==> config.mk <==
export PLATFORM = asap7
export DESIGN_NAME = pipeline_retire
export DESIGN_NICKNAME = d
export VERILOG_FILES = /design/src/rtl/pipeline_retire.sv
export SDC_FILE = /design/constraint.sdc
export NUM_CORES = 1
export LEC_CHECK = 0
export BUFFER_PORTS_ARGS = -buffer_cell BUFx2_ASAP7_75t_R
export CORE_ASPECT_RATIO = 1.75
export CORE_UTILIZATION = 60
export CORNER = TC
export DETAILED_ROUTE_END_ITERATION = 6
export PLACE_DENSITY_LB_ADDON = 0.05
export SLEW_MARGIN = 25
export SYNTH_ARGS = -nofsm -noshare
export SYNTH_HDL_FRONTEND = slang
export SYNTH_SLANG_ARGS = --single-unit
==> constraint.sdc <==
# times in ps, capacitances in fF
create_clock -name clk -period 648 [get_ports clk]
set_input_delay 0 -clock clk [delete_from_list [all_inputs] [get_ports clk]]
set_output_delay 0 -clock clk [all_outputs]
set_load 5 [all_outputs]
==> src/rtl/pipeline_retire.sv <==
// Retire stage: flushable beat FIFO, valid/ready retire port, id sequence check.
// Optional RETIRE_BYPASS_EN lets a beat retire the same cycle when the FIFO is empty.
`ifndef ADDRESS_WIDTH
`define ADDRESS_WIDTH 32
`endif
`ifndef ID_WIDTH
`define ID_WIDTH 8
`endif

module pipeline_retire #(
    parameter int DEPTH       = 4,
    parameter int STALL_LEVEL = DEPTH,
    parameter int ADDR_W      = `ADDRESS_WIDTH,
    parameter int ID_W        = `ID_WIDTH
) (
    input  logic              clk,
    input  logic              reset,
    input  logic [ADDR_W-1:0] in_address,
    input  logic [ID_W-1:0]   in_id,
    input  logic              in_valid,
    output logic              out_stall,
    input  logic              in_flush,
    input  logic [ID_W-1:0]   in_flush_id,
    output logic [ADDR_W-1:0] ret_address,
    output logic [ID_W-1:0]   ret_id,
    output logic              ret_valid,
    input  logic              ret_ready,
    output logic              seq_err,
    output logic [7:0]        err_count,
    output logic [15:0]       ret_count
);

    localparam int PW = (DEPTH > 1) ? $clog2(DEPTH) : 1;
    localparam int CW = $clog2(DEPTH + 1);

    logic [ADDR_W-1:0] addr_q [DEPTH];
    logic [ID_W-1:0]   id_q   [DEPTH];
    logic [DEPTH-1:0]  vld_q;
    logic [DEPTH-1:0]  kill_q;
    logic [PW-1:0]     head_q;
    logic [PW-1:0]     tail_q;
    logic [CW-1:0]     count_q;
    logic [ID_W-1:0]   exp_q;

    logic accept, in_kill, in_live;
    logic head_occ, head_kill, head_live;
    logic byp, retire, pop, push, drop;

    function automatic logic [PW-1:0] inc(input logic [PW-1:0] p);
        return (p == PW'(DEPTH - 1)) ? '0 : p + 1'b1;
    endfunction

    assign out_stall = (count_q >= CW'(STALL_LEVEL));
    assign accept    = in_valid && !out_stall;
    assign in_kill   = in_flush && (in_flush_id == in_id);
    assign in_live   = accept && !in_kill;
    assign head_occ  = vld_q[head_q];
    assign head_kill = kill_q[head_q];
    assign head_live = head_occ && !head_kill;
    assign drop      = head_occ && head_kill;

`ifdef RETIRE_BYPASS_EN
    assign byp = in_live && (count_q == '0);
`else
    assign byp = 1'b0;
`endif

    assign ret_valid   = head_live || byp;
    assign ret_address = byp ? in_address : addr_q[head_q];
    assign ret_id      = byp ? in_id : id_q[head_q];
    assign retire      = ret_valid && ret_ready;
    assign pop         = drop || (head_live && ret_ready);
    // A bypassed beat that retires immediately never occupies a slot
    assign push        = in_live && !(byp && ret_ready);

    always_ff @(posedge clk or posedge reset) begin
        if (reset) begin
            for (int i = 0; i < DEPTH; i++) begin
                addr_q[i] <= '0;
                id_q[i]   <= '0;
            end
            vld_q     <= '0;
            kill_q    <= '0;
            head_q    <= '0;
            tail_q    <= '0;
            count_q   <= '0;
            exp_q     <= '0;
            seq_err   <= 1'b0;
            err_count <= '0;
            ret_count <= '0;
        end else begin
            for (int i = 0; i < DEPTH; i++) begin
                if (in_flush && vld_q[i] && id_q[i] == in_flush_id) begin
                    kill_q[i] <= 1'b1;
                end
            end
            if (pop) begin
                vld_q[head_q] <= 1'b0;
                head_q        <= inc(head_q);
            end
            if (push) begin
                addr_q[tail_q] <= in_address;
                id_q[tail_q]   <= in_id;
                vld_q[tail_q]  <= 1'b1;
                kill_q[tail_q] <= 1'b0;
                tail_q         <= inc(tail_q);
            end
            unique case ({push, pop})
                2'b10:   count_q <= count_q + 1'b1;
                2'b01:   count_q <= count_q - 1'b1;
                default: count_q <= count_q;
            endcase
            seq_err <= retire && (ret_id != exp_q);
            if (retire) begin
                exp_q     <= ret_id + 1'b1;
                ret_count <= ret_count + 1'b1;
                if (ret_id != exp_q && err_count != 8'hFF) begin
                    err_count <= err_count + 1'b1;
                end
            end else if (drop) begin
                exp_q <= id_q[head_q] + 1'b1;
            end
        end
    end

endmodule

==> metrics.cfg <==
[cells_and_area]
area_growth_pct = 24.17
antennaDiodeCount = 0
nets = 1650
utilization = 0.7536
fillers = 1383
layout-drive-gt1-share = 0.4431
multiInputGateArea_um2 = 77.13
ff_latch_area_um2 = 78.85

[floorplanning]
dieHeight_um = 24.02
ioPinCount = 120
start_util = 0.6069
coreArea_um2 = 274.0
die-width_um = 14.58
die_area_um2 = 350.3
fp-row-count = 81

[critical_path]
cp_slowest_cell = INVx3
critPathMaxStageDelay_ps = 86
critPathMaxFanout = 43
cp.arrival_ps = 548
worstReg2RegStart = head_q[1]
cp_top_family = compound AO/OA/AOI/OAI gates
critPathLaunchType = flop
cp.required_ps = 710
cp-end-kind = flop
crit_type = flop to flop
r2r_cells = 10
cp_cell_sequence = INVx3, AO211x2, AND3x1, AO21x1, NOR2x1, FAx1, INVx1, AND3x1, AO21x1, XNOR2x2
crit_buf_inv = 2
rr_endpoint = count_q[2]
r2r_setup_slack_ps = 163

[logic_synthesis]
synth_compound_gate_area_share = 0.2336
synth.cell_area_um2 = 166.3
synthCells = 1103
seq_area_frac_synth = 0.4742
synthAdderAreaFrac = 0.001228
yosysTopAreaCellShare = 0.4742
avgSynthCellArea_um2 = 0.1508
synth_area_leaders = DFFASRHQNx1 47%, OA21x2 10%, NAND2x1 8.7%, AO21x1 4.5%, OA211x2 3.1%
synth_comb_area_leader = compound AO/OA/AOI/OAI gates
ys_warn_count = 1
yosysTopAreaCell = DFFASRHQNx1
synthSimpleGateAreaFrac = 0.1615
synthXorXnorAreaFrac = 0.06751
synth.distinct_cells = 40
synth-seq-cells = 208

[clock_network]
cts_tree = done
cts_resized = 0
htreeDepth = 1
cts_buffer_depth = 3
clkSinkCount = 208
root_buffer = BUFx8
clk-insertion-delay-late_ps = 81
path_clk_slew_ps = 22
numCtsBuffers = 12

[power]
pwr_density_cell_nw_per_um2 = 11920
ir_drop_v = 0.004274
leakage_nw = 143.1

[worst_hold_path]
hp-start = in_id[5]
min_path_type = input port to flop
holdPathEnd = id_q[5]
min_path_cells = 5

[global_route]
first_global_vias = 11220
grt_first_pass_wirelength_um = 5624
grt_max_degree = 157
grt_overflow_total = 0
grt_usage = 0.1220

[drt]
dr_total_vias = 11780
wire_per_inst_um = 2.011
dr.pass1.iters = 4
routed_wl_um = 3543
vias_per_cell = 6.684
antenna_left = 0
dr_wl_m3_um = 1993
drc = 0
wl_m2_um = 1104
dr_wl_m4_um = 308
drtIter0Drc = 264

[timing]
fmax_mhz = 2060
fin_worst_skew_ps = 8.152
finalMaxSlewViolations = 0
rsz0062_at_grt = no
worstMarginPinSlew_ps = 194.1
min_period_ps = 485.4
relSlewSlack = 0.3934
final_hold_viol_count = 0
tns_ps = 0
finalCritPeriodShare = 0.7491
setup_viol = 0

[job]
cap_viol_max_count = 0

[placement]
globalplace.congestion = 0.5673
post-dp-hpwl_um = 2179
io_buffers = 119

[status]
status = completed

-- report_power, final --
| group | internal, mW | switching (mW) | total, mW |
|---|---|---|---|
| logic | 0.698 | 0.707 | 1.41 |
| registers | 0.640 | 0.143 | 0.783 |
| clock network | 0.142 | 0.131 | 0.273 |
-- cell type report --
cell class / count / area share
multi-input combinational: 727 / 0.3735
clock buffer: 16 / 0.02090
clock inverter: 2 / 0.002118
sequential: 208 / 0.3819
inverter: 93 / 0.02005
tie: 208 / 0.04406
timing repair buffer: 346 / 0.1346
tap: 162 / 0.02288
-- synthesized netlist by cell type --
| cell type | count |
|---|---|
| AO21x1 | 86 |
| TIEHIx1 | 1 |
| AND4x1 | 12 |
| OAI22x1 | 2 |
| INVx3 | 1 |
| XNOR2x1 | 11 |
| BUFx6f | 4 |
| AND3x1 | 10 |
| OR2x2 | 38 |
| NAND2x2 | 5 |
| AO22x1 | 3 |
| OR4x1 | 9 |
| AND3x2 | 2 |
| DFFASRHQNx1 | 208 |
| AOI21x1 | 11 |
| AOI22x1 | 1 |
| OA21x2 | 164 |
| OR5x1 | 1 |
| AO211x2 | 9 |
| AND4x2 | 1 |
| BUFx12f | 2 |
| OA211x2 | 44 |
| AOI211x1 | 2 |
| OAI21x1 | 40 |
| INVx1 | 92 |
| OR3x1 | 10 |
| AND2x4 | 3 |
| XOR2x2 | 32 |
| BUFx3 | 4 |
| FAx1 | 1 |
| OR4x2 | 1 |
| BUFx4f | 1 |
| AND5x1 | 1 |
| NAND3x1 | 3 |
| XNOR2x2 | 26 |
| AND2x2 | 17 |
| NAND2x1 | 165 |
| BUFx2 | 63 |
| OA31x2 | 1 |
| NOR2x1 | 16 |
-- kinds of logic after synthesis --
kind of cell	Yosys count
compound gates	363
xor+xnor	69
fa+ha+maj	1
buf+inv	167
flops	208
other cells	1
simple gates	294
-- cell usage in the layout (no fill, tap or decap), drive strengths merged, types with 10 or more instances in the layout --
cell type    n
AO21        86
AND4        13
AND3        12
DFFASRHQN  208
OR2         38
OR4         10
TIEHI      208
OA211       44
OR3         10
NOR2        16
NAND2      170
OAI21       40
AND2        20
XNOR2       37
INV         94
OA21       164
AOI21       11
XOR2        32
BUF        362
-- tightest hold or removal path, stage by stage --
cell and delay (ps):
BUFx2 15, BUFx2 17, BUFx2 19, BUFx2 23, OA21x2 25
-- per-stage QoR --
step	hold WS [ps]	area, µm²	std cells	setup slack [ps]	total power, mW
floorplan	5.867	175.3	1310	77.29	1.946
global placement	28.87	183.9	1529	171.3	2.101
detailed placement	29.06	183.9	1529	165.3	2.111
CTS	0.1563	203.5	1751	161.3	2.437
global route	0.2330	206.5	1762	145.6	2.538
finish	2.277	206.5	1762	162.6	2.461
-- flip-flops by register name (all words and copies together) (netlist names) --
name	flops
addr_q	128
id_q	32
ret_count	16
err_count	8
exp_q	8
kill_q	4
vld_q	4
count_q	3
head_q	2
tail_q	2
seq_err	1
-- timing repair --
action                    CTS  global route
hold buffers              204             3
hold endpoints to repair  223            13
setup buffers               0             0
-- worst max path at each step --
stage	start	end	slack [ps]	cells after the start
3_5_place_dp	head_q[1]	count_q[2]	165	11
3_3_place_gp	head_q[1]	count_q[2]	171	11
5_1_grt	head_q[1]	count_q[2]	146	10
2_1_floorplan	reset	addr_q[0]	77	1
4_1_cts	head_q[1]	count_q[2]	161	11
6_report	head_q[1]	count_q[2]	163	10
-- layer usage --
layer / part of all wire / track usage
M7: 0 / 0
M6: 0 / 0
M4: 0.087 / 0.01834
M2: 0.31 / 0.2517
M5: 0.038 / 0.03379
M3: 0.56 / 0.2864
No activity file was read; power rests on OpenSTA's default activity.
